==> src/rtl/sr_pkg.sv <==
// Shared types and constants for the debounced SR control path.
package sr_pkg;

  typedef enum logic [1:0] {
    ST_LO   = 2'd0,
    WAIT_HI = 2'd1,
    ST_HI   = 2'd2,
    WAIT_LO = 2'd3
  } db_state_t;

  localparam int unsigned SYNC_STAGES = 2;

endpackage

==> src/rtl/sr_debounce_ch.sv <==
// One input channel: synchronizer, counter-based debouncer, and accepted-rise pulse.
module sr_debounce_ch
  import sr_pkg::*;
#(
  parameter int unsigned DEBOUNCE_CYCLES = 4
) (
  input  logic clk,
  input  logic rst_n,
  input  logic din,
  output logic rise
);

  localparam int unsigned CNT_W = $clog2(DEBOUNCE_CYCLES);
  localparam logic [CNT_W-1:0] CNT_MAX = CNT_W'(DEBOUNCE_CYCLES - 1);
  localparam logic [CNT_W-1:0] CNT_ONE = CNT_W'(1);

  logic [SYNC_STAGES-1:0] sync_q;
  logic                   y;
  db_state_t              state_q, state_d;
  logic [CNT_W-1:0]       cnt_q, cnt_d;

  assign y = sync_q[SYNC_STAGES-1];

  always_ff @(posedge clk) begin
    if (!rst_n) begin
      sync_q  <= '0;
      state_q <= ST_LO;
      cnt_q   <= '0;
    end else begin
      sync_q  <= {sync_q[SYNC_STAGES-2:0], din};
      state_q <= state_d;
      cnt_q   <= cnt_d;
    end
  end

  // rise is combinational so the top registers it on the same edge the FSM accepts the level.
  always_comb begin
    state_d = state_q;
    cnt_d   = cnt_q;
    rise    = 1'b0;
    case (state_q)
      ST_LO: begin
        if (y) begin
          state_d = WAIT_HI;
          cnt_d   = CNT_ONE;
        end
      end
      WAIT_HI: begin
        if (!y) begin
          state_d = ST_LO;
          cnt_d   = '0;
        end else if (cnt_q == CNT_MAX) begin
          state_d = ST_HI;
          cnt_d   = '0;
          rise    = 1'b1;
        end else begin
          cnt_d = cnt_q + CNT_ONE;
        end
      end
      ST_HI: begin
        if (!y) begin
          state_d = WAIT_LO;
          cnt_d   = CNT_ONE;
        end
      end
      WAIT_LO: begin
        if (y) begin
          state_d = ST_HI;
          cnt_d   = '0;
        end else if (cnt_q == CNT_MAX) begin
          state_d = ST_LO;
          cnt_d   = '0;
        end else begin
          cnt_d = cnt_q + CNT_ONE;
        end
      end
      default: begin
        state_d = ST_LO;
        cnt_d   = '0;
      end
    endcase
  end

endmodule

==> src/rtl/sr_debounce_ctrl.sv <==
// Debounced set/reset pulse generator with reset-priority conflict handling and
// a registered complementary SR state pair.
module sr_debounce_ctrl
  import sr_pkg::*;
#(
  parameter int unsigned DEBOUNCE_CYCLES = 4
) (
  input  logic clk,
  input  logic rst_n,
  input  logic set_raw,
  input  logic reset_raw,
  output logic s,
  output logic r,
  output logic q,
  output logic q_n,
  output logic conflict
);

  logic set_rise, reset_rise;
  logic s_d, r_d, q_d, conflict_d;

  sr_debounce_ch #(
    .DEBOUNCE_CYCLES(DEBOUNCE_CYCLES)
  ) u_set_ch (
    .clk  (clk),
    .rst_n(rst_n),
    .din  (set_raw),
    .rise (set_rise)
  );

  sr_debounce_ch #(
    .DEBOUNCE_CYCLES(DEBOUNCE_CYCLES)
  ) u_reset_ch (
    .clk  (clk),
    .rst_n(rst_n),
    .din  (reset_raw),
    .rise (reset_rise)
  );

  // Reset wins a same-cycle collision so s and r are never high together.
  always_comb begin
    s_d        = set_rise & ~reset_rise;
    r_d        = reset_rise;
    conflict_d = set_rise & reset_rise;
    q_d        = q;
    if (reset_rise) begin
      q_d = 1'b0;
    end else if (set_rise) begin
      q_d = 1'b1;
    end
  end

  always_ff @(posedge clk) begin
    if (!rst_n) begin
      s        <= 1'b0;
      r        <= 1'b0;
      conflict <= 1'b0;
      q        <= 1'b0;
      q_n      <= 1'b1;
    end else begin
      s        <= s_d;
      r        <= r_d;
      conflict <= conflict_d;
      q        <= q_d;
      q_n      <= ~q_d;
    end
  end

endmodule

==> config.mk <==
export PLATFORM = ihp-sg13g2
export DESIGN_NAME = sr_debounce_ctrl
export DESIGN_NICKNAME = d
export VERILOG_FILES = /design/src/rtl/sr_pkg.sv /design/src/rtl/sr_debounce_ch.sv /design/src/rtl/sr_debounce_ctrl.sv
export SDC_FILE = /design/constraint.sdc
export NUM_CORES = 1
export LEC_CHECK = 0
export BUFFER_PORTS_ARGS = -buffer_cell sg13g2_buf_2
export CAP_MARGIN = 15
export CELL_PAD_IN_SITES_DETAIL_PLACEMENT = 0
export CELL_PAD_IN_SITES_GLOBAL_PLACEMENT = 1
export CORE_MARGIN = 20
export CORE_UTILIZATION = 25
export DETAILED_ROUTE_END_ITERATION = 12
export GPL_TIMING_DRIVEN = 0
export PLACE_DENSITY_LB_ADDON = 0.1
export SLEW_MARGIN = 20
export SYNTH_ARGS = -nofsm -noshare
export SYNTH_HDL_FRONTEND = slang
export SYNTH_SLANG_ARGS = --single-unit
==> constraint.sdc <==
create_clock -name clk -period 1.9 [get_ports clk]
set_input_delay 0.095 -clock clk [delete_from_list [all_inputs] [get_ports clk]]
set_output_delay 0.095 -clock clk [all_outputs]
set_load 0.01 [all_outputs]
==> results.cfg, run 1 <==
[routing]
routedLengthmetal2_um = 786
antenna_left = 0
drc_errors = 0
drtPass1Iterations = 2
routed_wl_um = 1672
via_per_inst = 4.916
wl_per_cell_um = 17.60
drt_iter0_drc = 18
wl_metal3_um = 886
wl_metal4_um = 0
vias = 467

[power_and_ir_drop]
p_switching_w = 0.00009593
combPwrFrac_pct = 2.5
finalPower_w = 0.0006921
power.leakage_nw = 209.9
switching_share_pct = 13.86
seqPwrFrac_pct = 70.9
cellPowerDensity_nw_per_um2 = 443.0
internal-power_w = 0.0005960
clockPowerShare_pct = 26.6
max-vdd-ir-drop_uv = 2577

[yosys]
synthesis.area_um2 = 1277
synth_top_area_share_pct = 65.20
synth_top_area_cell = dfrbpq_1
synthCells = 62
yosys_warnings = 1
ys_seq_area_share_pct = 65.20
synth.most_common_cell = dfrbpq_1
netlist_top_cells_area = dfrbpq_1 65%, and2_1 5.0%, nor2_1 3.4%, xor2_1 3.4%, mux2_1 2.8%
synth.avg_cell_area_um2 = 20.60
ys_seq_elements = 17
ys_types = 19
synth_commonest_cells = 17 x dfrbpq_1, 7 x and2_1, 6 x nor2_1
ys.flop_type = dfrbpq_1

[floorplanning]
dieWidth_um = 111.5
std_cell_rows = 18
die_area_um2 = 12430
io_pins = 9
core_area_um2 = 4834
die_y_um = 111.5
taps = 0
start_util_pct = 26.43

[critical_path]
critPathLaunchType = flop
required_ns = 1.97
path_max_fanout = 4
rr_startpoint = u_set_ch.cnt_q[0]$_SDFFE_PN0P_
critPathCaptureType = flop
critPathLaunch = u_set_ch.cnt_q[0]$_SDFFE_PN0P_
critPathKind = flop to flop
reg2reg_slack_ns = 1.12
crit_arrival_ns = 0.85
slowest_delay_ns = 0.22
cp_slowest_cell = dfrbpq_1
worstPathCellList = and3_1 > mux2_1 > and2_1

[sta]
fmax_mhz = 1281
relSlewSlack_pct = 92.14
fin_crit_sh_pct = 41.08
fanout_violations = 0
tightest_slew_ns = 0.1970
finalSetupViolCount = 0
finalCriticalPeriod_ns = 0.7805
final_max_slew_viol_count = 0
hold_viol = 0
fin_worst_skew_ns = 0.003447
rsz0062_at_grt = no
setup_tns_ns = 0

[cells_and_area]
syn_to_final_growth_pct = 22.30
fin_nets = 98
nFillCells = 319
drive_gt1_share_pct = 14.74
n_antenna_cell = 0

[global_route]
grt_pass1_wl_um = 3031
grt_util_all_layers_pct = 2.470
grt_max_degree = 9
global_route.overflow_total = 0
antenna_found_initial = 0
grt_pass1_vias = 496

[run_status]
status = finished clean

[clock_network]
cts.sinks = 17
ctsHoldBuffers = 0
clockBufferDepth = 2
clock_latency_ns = 0.18
cts-root-buf = buf_4
cts_buffers = 5
path_clk_slew_ns = 0.04
ctsResizeCount = 0
cts_setup_buffers = 0
cts_tree = built
htree_levels = 2

[min_path]
holdCritStartpoint = set_raw
hp-class = primary input to flop

[placed_design]
routabilityCongestion = 0.4745
port_buffers = 8

[run]
max-cap-violations = 0
worst max-delay path: cells and delay by family (launching register included):
family           cells  cell delay, ns
muxes                1            0.19
and+or+nand+nor      2            0.26
DFF                  1            0.22
power by group through the flow:
stage | clock network, W | registers [W] | logic [W]
2_1_floorplan | 0 | 0.000496 | 0.0000116
3_5_place_dp | 0 | 0.000496 | 0.0000172
6_report | 0.000184 | 0.000491 | 0.0000172
3_3_place_gp | 0 | 0.000496 | 0.0000166
5_1_grt | 0.000216 | 0.000491 | 0.0000206
4_1_cts | 0.000194 | 0.000491 | 0.0000173
state kept, by name (all words and copies together) (netlist names):
register            cells
s                       1
q_n                     1
u_set_ch.state_q        2
r                       1
u_reset_ch.sync_q       2
u_set_ch.cnt_q          2
u_set_ch.sync_q         2
conflict                1
u_reset_ch.state_q      2
u_reset_ch.cnt_q        2
q                       1
cell type report:
type / count / area [um2] / area share, %
inverters: 2 / 10.89 / 0.6969
multi-input cells: 41 / 419.1 / 26.83
tie cells: 17 / 123.4 / 7.898
flip-flops and latches: 17 / 832.8 / 53.31
clock inverters: 3 / 16.33 / 1.045
plain buffers: 1 / 7.258 / 0.4646
repair buffers: 9 / 79.83 / 5.110
clock buffers: 5 / 72.58 / 4.646
placed cells by master, fill, tap and decap left out:
master,instances
a21oi_1,1
and2_1,7
and3_1,2
buf_1,2
buf_2,8
buf_4,5
dfrbpq_1,17
inv_1,5
mux2_1,2
nand2_1,2
nand2b_1,1
nand3_1,3
nand3b_1,2
nand4_1,3
nor2_1,6
nor2b_1,4
nor3_1,2
o21ai_1,2
or4_2,1
tiehi,17
xor2_1,3
per-stage QoR:
step / hold WS, ns / util (%) / instance area [um2] / instances / setup slack (ns)
final: 0.06054 / 32.32 / 1562 / 95 / 1.119
after global routing: 0.03970 / 32.32 / 1562 / 95 / 1.039
after CTS: 0.04908 / 32.32 / 1562 / 95 / 1.117
after detailed placement: 0.2517 / 30.48 / 1473 / 87 / 1.056
after global placement: 0.2508 / 30.33 / 1466 / 86 / 1.124
after floorplan: 0.1863 / - / 1393 / 78 / 1.194
worst paths after layout:
path / depth (start not counted) / end
worst min register to register: 1 / u_set_ch.sync_q[1]$_SDFF_PN0_
worst max register to register: 3 / u_set_ch.state_q[1]$_SDFFE_PN0P_
worst min-delay path: 2 / u_set_ch.sync_q[0]$_SDFF_PN0_
worst max-delay path: 3 / u_set_ch.state_q[1]$_SDFFE_PN0P_
layer usage:
| layer | track usage (%) | part of all wire (%) |
|---|---|---|
| Metal3 | 4.538 | 53 |
| Metal4 | 0 | 0 |
| Metal5 | 0 | 0 |
| Metal2 | 5.434 | 47 |
kinds of logic (layout without fill, tap and decap cells):
| family | Yosys count | after routing | share of synthesized area (%) |
|---|---|---|---|
| DFF | 17 | 17 | 65.20 |
| xor gates and xnor gates | 3 | 3 | 3.409 |
| and+or+nand+nor | 33 | 33 | 24.43 |
| muxes | 2 | 2 | 2.841 |
| other | 1 | 17 | 0.5682 |
| AOI/OAI and AO/OA | 3 | 3 | 2.131 |
| buffers and inverters | 3 | 20 | 1.420 |
(Power assumes the default switching activity.)
==> run 2, diff against run 1 <==
Clock period 1.9 ns to 0.8 ns, I/O delays scaled along.
==> run 2 against run 1 <==
  * Utilization increased by 1.3 points
  * Maximum frequency grew 5.4%
  * Clock skew is 0.00061 ns lower
  * Register-to-register slack got worse by 1.1 ns
  * Sequential share of layout area decreased by 1.2 points
  * Clock power grew 140%
  * Count of clock-buffer cells in the layout stayed put
  * Sequential power is 140% higher
  * Cell count is 3.2% higher
  * Largest power group unchanged
==> results.cfg, run 2 (synthesized netlist as in run 1, its figures left out) <==
[floorplanning]
io_pins = 9
core_area_um2 = 4834
die_area_um2 = 12430
dieWidth_um = 111.5
die_y_um = 111.5
start_util_pct = 26.43
taps = 0
std_cell_rows = 18

[sta]
fin_ws_ns = 0.05936
tightest_slew_ns = 0.1851
finalCriticalPeriod_ns = 0.7406
fmax_mhz = 1350
fin_worst_skew_ns = 0.002833
relSlewSlack_pct = 92.62
fanout_violations = 0
hold_viol = 0
finalSetupViolCount = 0
fin_crit_sh_pct = 92.58
final_max_slew_viol_count = 0

[routing]
drc_errors = 0
via_per_inst = 4.847
antenna_left = 0
wl_per_cell_um = 17.61
drtPass1Iterations = 3
drt_iter0_drc = 12
routed_wl_um = 1726
vias = 475

[power_and_ir_drop]
internal-power_w = 0.001426
finalPower_w = 0.001654
combPwrFrac_pct = 2.9
clockPowerShare_pct = 26.3
switching_share_pct = 13.77
p_switching_w = 0.0002278
power.leakage_nw = 206.4
cellPowerDensity_nw_per_um2 = 1019
max-vdd-ir-drop_uv = 6204
seqPwrFrac_pct = 70.8

[critical_path]
required_ns = 0.87
r2r_cells = 3
critPathLaunchType = flop
critPathKind = flop to flop
critPathCaptureType = flop
crit_arrival_ns = 0.81
rr_startpoint = u_reset_ch.cnt_q[0]$_SDFFE_PN0P_
path_max_fanout = 4
r2r-end = u_reset_ch.state_q[1]$_SDFFE_PN0P_
reg2reg_slack_ns = 0.06

[cells_and_area]
final_common_cell = tiehi
final_cell_mix = 17 x tiehi, 10 x dfrbpq_1, 8 x buf_2
syn_to_final_growth_pct = 27.13
drive_gt1_share_pct = 24.49
n_antenna_cell = 0
fin_nets = 101

[placed_design]
post-place-ws_ns = 0.01094
port_buffers = 8
routabilityCongestion = 0.4745

[run]
max-cap-violations = 0

[global_route]
grt_pass1_wl_um = 3024
antenna_found_initial = 0
grt_util_all_layers_pct = 2.462
global_route.overflow_total = 0
grt_max_degree = 9
grt_pass1_vias = 495

[min_path]
holdCritStartpoint = rst_n
hold_depth = 3
min_to = u_set_ch.cnt_q[1]$_SDFFE_PN0P_
hp-class = primary input to flop

[clock_network]
clock_latency_ns = 0.18
cts-root-buf = buf_4
clockBufferDepth = 2
htree_levels = 2
cts_buffers = 5
cts.sinks = 17
cts_tree = built
path_clk_slew_ns = 0.04

[run_status]
status = finished clean
-- run 2: cell count changes in the layout (fill, tap and decap cells not counted) --
cell	delta
nand2b_2	+1
dlygate4sd3_1	+2
nor2b_1	-1
dfrbpq_2	+7
and3_1	-1
nand2b_1	-1
nor2b_2	+1
dfrbpq_1	-7
and3_2	+1
buf_1	+1
-- run 2: worst max path at each step --
stage,from,endpoint,cells past startpoint
detailed placement,rst_n,s$_SDFF_PN0_,5
finish,u_reset_ch.cnt_q[0]$_SDFFE_PN0P_,u_reset_ch.state_q[1]$_SDFFE_PN0P_,3
global route,u_reset_ch.cnt_q[1]$_SDFFE_PN0P_,u_reset_ch.state_q[1]$_SDFFE_PN0P_,3
floorplan,u_set_ch.cnt_q[0]$_SDFFE_PN0P_,u_set_ch.state_q[1]$_SDFFE_PN0P_,3
global placement,u_set_ch.cnt_q[0]$_SDFFE_PN0P_,u_set_ch.state_q[1]$_SDFFE_PN0P_,3
CTS,u_set_ch.cnt_q[0]$_SDFFE_PN0P_,u_set_ch.state_q[1]$_SDFFE_PN0P_,3
-- run 2: critical path, stage by stage (launching register included) --
cell and delay [ns]:
dfrbpq_2 0.20, nand3_1 0.17, mux2_1 0.18, and2_1 0.09
-- run 2: metrics by stage --
step | utilization (%) | instances | TNS, ns | hold WS (ns) | instance area [um2]
after floorplan | - | 78 | 0 | 0.1313 | 1393
after global placement | 30.33 | 86 | 0 | 0.1958 | 1466
after detailed placement | 30.48 | 87 | 0 | 0.1967 | 1473
after CTS | 33.00 | 97 | 0 | 0.06151 | 1595
after global routing | 33.60 | 98 | -0.01754 | 0.06086 | 1624
final | 33.60 | 98 | 0 | 0.07263 | 1624
-- run 2: metal layers --
| layer | vias to the layer above | global-route usage [%] | wire length [um] |
|---|---|---|---|
| Metal5 | - | 0 | 0 |
| Metal4 | 0 | 0 | 8 |
| Metal3 | 2 | 4.479 | 876 |
| Metal2 | 195 | 5.473 | 841 |
| Metal1 | 278 | - | - |
-- run 2: power by group through the flow --
stage               combinational (W)  clock (W)  sequential [W]
floorplan                   0.0000276          0         0.00118
global placement            0.0000394          0         0.00118
detailed placement          0.0000408          0         0.00118
CTS                         0.0000469   0.000460         0.00117
global route                0.0000562   0.000514         0.00117
finish                      0.0000485   0.000435         0.00117
-- run 2: timing repair --
item / 4_1_cts / 5_1_grt
gates resized for setup: 0 / 10
hold endpoints to repair: 2 / 0
setup buffers: 0 / 1
hold buffers: 2 / 0
setup endpoints to repair: 0 / 8
-- run 2: final cells by class --
class	count	area [um2]
multi-input cells	41	428.2
clock inverters	3	16.33
flip-flops and latches	17	845.5
fillers	320	3210
plain buffers	1	7.258
clock buffers	5	72.58
repair buffers	12	119.8
tie cells	17	123.4
inverters	2	10.89
==> run 3, diff against run 2 <==
Settings changed: CORE_AREA set to 20 20 83 86, CORE_MARGIN 20 to not set, CORE_UTILIZATION 25 to not set, CTS_BUF_LIST set to sg13g2_buf_4 sg13g2_buf_8, DIE_AREA set to 0 0 103 106.
==> run 3 against run 2 <==
  * Maximum frequency fell by 0.46%
  * Clock skew fell by 0.0022 ns
  * Utilization rose by 9.2 points
  * Worst setup slack got worse by 0.0034 ns
  * Flip-flop and latch count did not move
  * Combinational power fell by 6.8%
  * Critical endpoint is now u_reset_ch.cnt_q[1]$_SDFFE_PN0P_
  * Highest routed layer is now Metal3
==> results.cfg, run 3 (synthesized netlist as in run 1, its figures left out) <==
[clock_network]
cts_tree = built
cts_buffers = 5
path_clk_slew_ns = 0.04
clockBufferDepth = 2
htree_levels = 2
clock_latency_ns = 0.18
cts.sinks = 17
cts-root-buf = buf_4

[sta]
hold_viol = 0
finalCriticalPeriod_ns = 0.7440
fanout_violations = 0
setup_tns_ns = 0
fin_worst_skew_ns = 0.0006466
fin_crit_sh_pct = 93.01
relSlewSlack_pct = 92.59
tightest_slew_ns = 0.1858
fin_hold_ws_ns = 0.007634
final_max_slew_viol_count = 0
finalSetupViolCount = 0
fin_ws_ns = 0.05596
fmax_mhz = 1344

[routing]
via_per_inst = 4.690
vias = 469
routedLengthmetal2_um = 920
wl_per_cell_um = 16.99
wl_metal3_um = 778
drt_iter0_drc = 21
antenna_left = 0
drtPass1Iterations = 2
drc_errors = 0
wl_metal4_um = 0
routed_wl_um = 1699

[run]
max-cap-violations = 0

[cells_and_area]
final_cell_mix = 17 x tiehi, 12 x dfrbpq_1, 8 x buf_2
n_antenna_cell = 0
nFillCells = 249
final_common_cell = tiehi
fin_nets = 103
drive_gt1_share_pct = 20.00
final_cells = 100
syn_to_final_growth_pct = 26.56

[floorplanning]
std_cell_rows = 16
die_area_um2 = 10920
start_util_pct = 33.85
taps = 0
io_pins = 9
dieWidth_um = 103
die_y_um = 106
core_area_um2 = 3774

[critical_path]
cp_slowest_cell = xor2_1
worstPathCellList = xor2_1 > or4_2 > nand3_1
critPathLaunchType = flop
critPathKind = flop to flop
path_buf_inv = 0
cpLargestDelayFamily = simple AND/OR/NAND/NOR gates
reg2reg_slack_ns = 0.06
critPathCaptureType = flop
crit_arrival_ns = 0.81
rr_startpoint = u_reset_ch.state_q[1]$_SDFFE_PN0P_
r2r-end = u_reset_ch.cnt_q[1]$_SDFFE_PN0P_
slowest_delay_ns = 0.21
required_ns = 0.86
path_max_fanout = 5
r2r_cells = 3

[global_route]
grt_pass1_wl_um = 2944
antenna_found_initial = 0
grt_util_all_layers_pct = 2.668
grt_pass1_vias = 490
grt_max_degree = 9
global_route.overflow_total = 0

[min_path]
holdCritStartpoint = reset_raw
min_to = u_reset_ch.sync_q[0]$_SDFF_PN0_
hp-class = primary input to flop
hold_depth = 2

[power_and_ir_drop]
cellPowerDensity_nw_per_um2 = 1021
power.leakage_nw = 136.9
max-vdd-ir-drop_uv = 6744
finalPower_w = 0.001650

[placed_design]
dp.final_hpwl_um = 1259
post-place-ws_ns = 0.03292
placed_cells = 87
routabilityCongestion = 0.4734
port_buffers = 8

[run_status]
status = finished clean
==> run 3: cell count changes in the layout (fill, tap and decap cells not counted) <==
cell	delta
nand2b_1	+1
dfrbpq_2	-2
nand2b_2	-1
nor2b_1	+1
dfrbpq_1	+2
buf_1	+3
nor2b_2	-1
dlygate4sd3_1	-1
==> run 3: cell type report <==
cell class / instances / area, um2 / area share [%]
clock inverter: 3 / 16.33 / 1.010
tie: 17 / 123.4 / 7.632
multi-input combinational: 41 / 419.1 / 25.93
sequential: 17 / 841.9 / 52.08
timing repair buffer: 14 / 125.2 / 7.744
clock buffer: 5 / 72.58 / 4.489
inverter: 2 / 10.89 / 0.6734
buffer: 1 / 7.258 / 0.4489
==> run 3: layer usage <==
layer   track usage [%]  up-vias  share of wire [%]
Metal5                0        -                  0
Metal4                0        0                  0
Metal3            4.608        0                 46
Metal2            6.299      188                 54
Metal1                -      281                  -
==> run 3: power breakdown <==
part | internal [W] | switching [W]
Sequential | 0.00116 | 0.00000686
Clock | 0.000240 | 0.000195
Combinational | 0.0000193 | 0.0000259
==> run 3: worst max-delay path by stage <==
stage | from | to | slack (ns) | depth (start not counted)
after global routing | u_reset_ch.cnt_q[1]$_SDFFE_PN0P_ | u_reset_ch.state_q[1]$_SDFFE_PN0P_ | -0.004 | 3
final | u_reset_ch.state_q[1]$_SDFFE_PN0P_ | u_reset_ch.cnt_q[1]$_SDFFE_PN0P_ | 0.06 | 3
after CTS | u_set_ch.cnt_q[0]$_SDFFE_PN0P_ | u_set_ch.state_q[1]$_SDFFE_PN0P_ | 0.02 | 3
after global placement | u_set_ch.cnt_q[0]$_SDFFE_PN0P_ | u_set_ch.state_q[1]$_SDFFE_PN0P_ | 0.03 | 3
after floorplan | u_set_ch.cnt_q[0]$_SDFFE_PN0P_ | u_set_ch.state_q[1]$_SDFFE_PN0P_ | 0.09 | 3
after detailed placement | rst_n | conflict$_SDFF_PN0_ | 0.03 | 5
==> run 3: per-stage QoR <==
step	utilization [%]	cell area [um2]
floorplan	-	1393
global placement	38.85	1466
detailed placement	39.04	1473
CTS	41.39	1562
global route	42.84	1617
finish	42.84	1617
==> run 3: repair_timing <==
action / 4_1_cts / 5_1_grt
setup buffers: 0 / 4
hold endpoints to repair: 0 / 1
endpoints found under the setup margin: 0 / 7
resized for setup: 0 / 6
hold buffers: 0 / 1
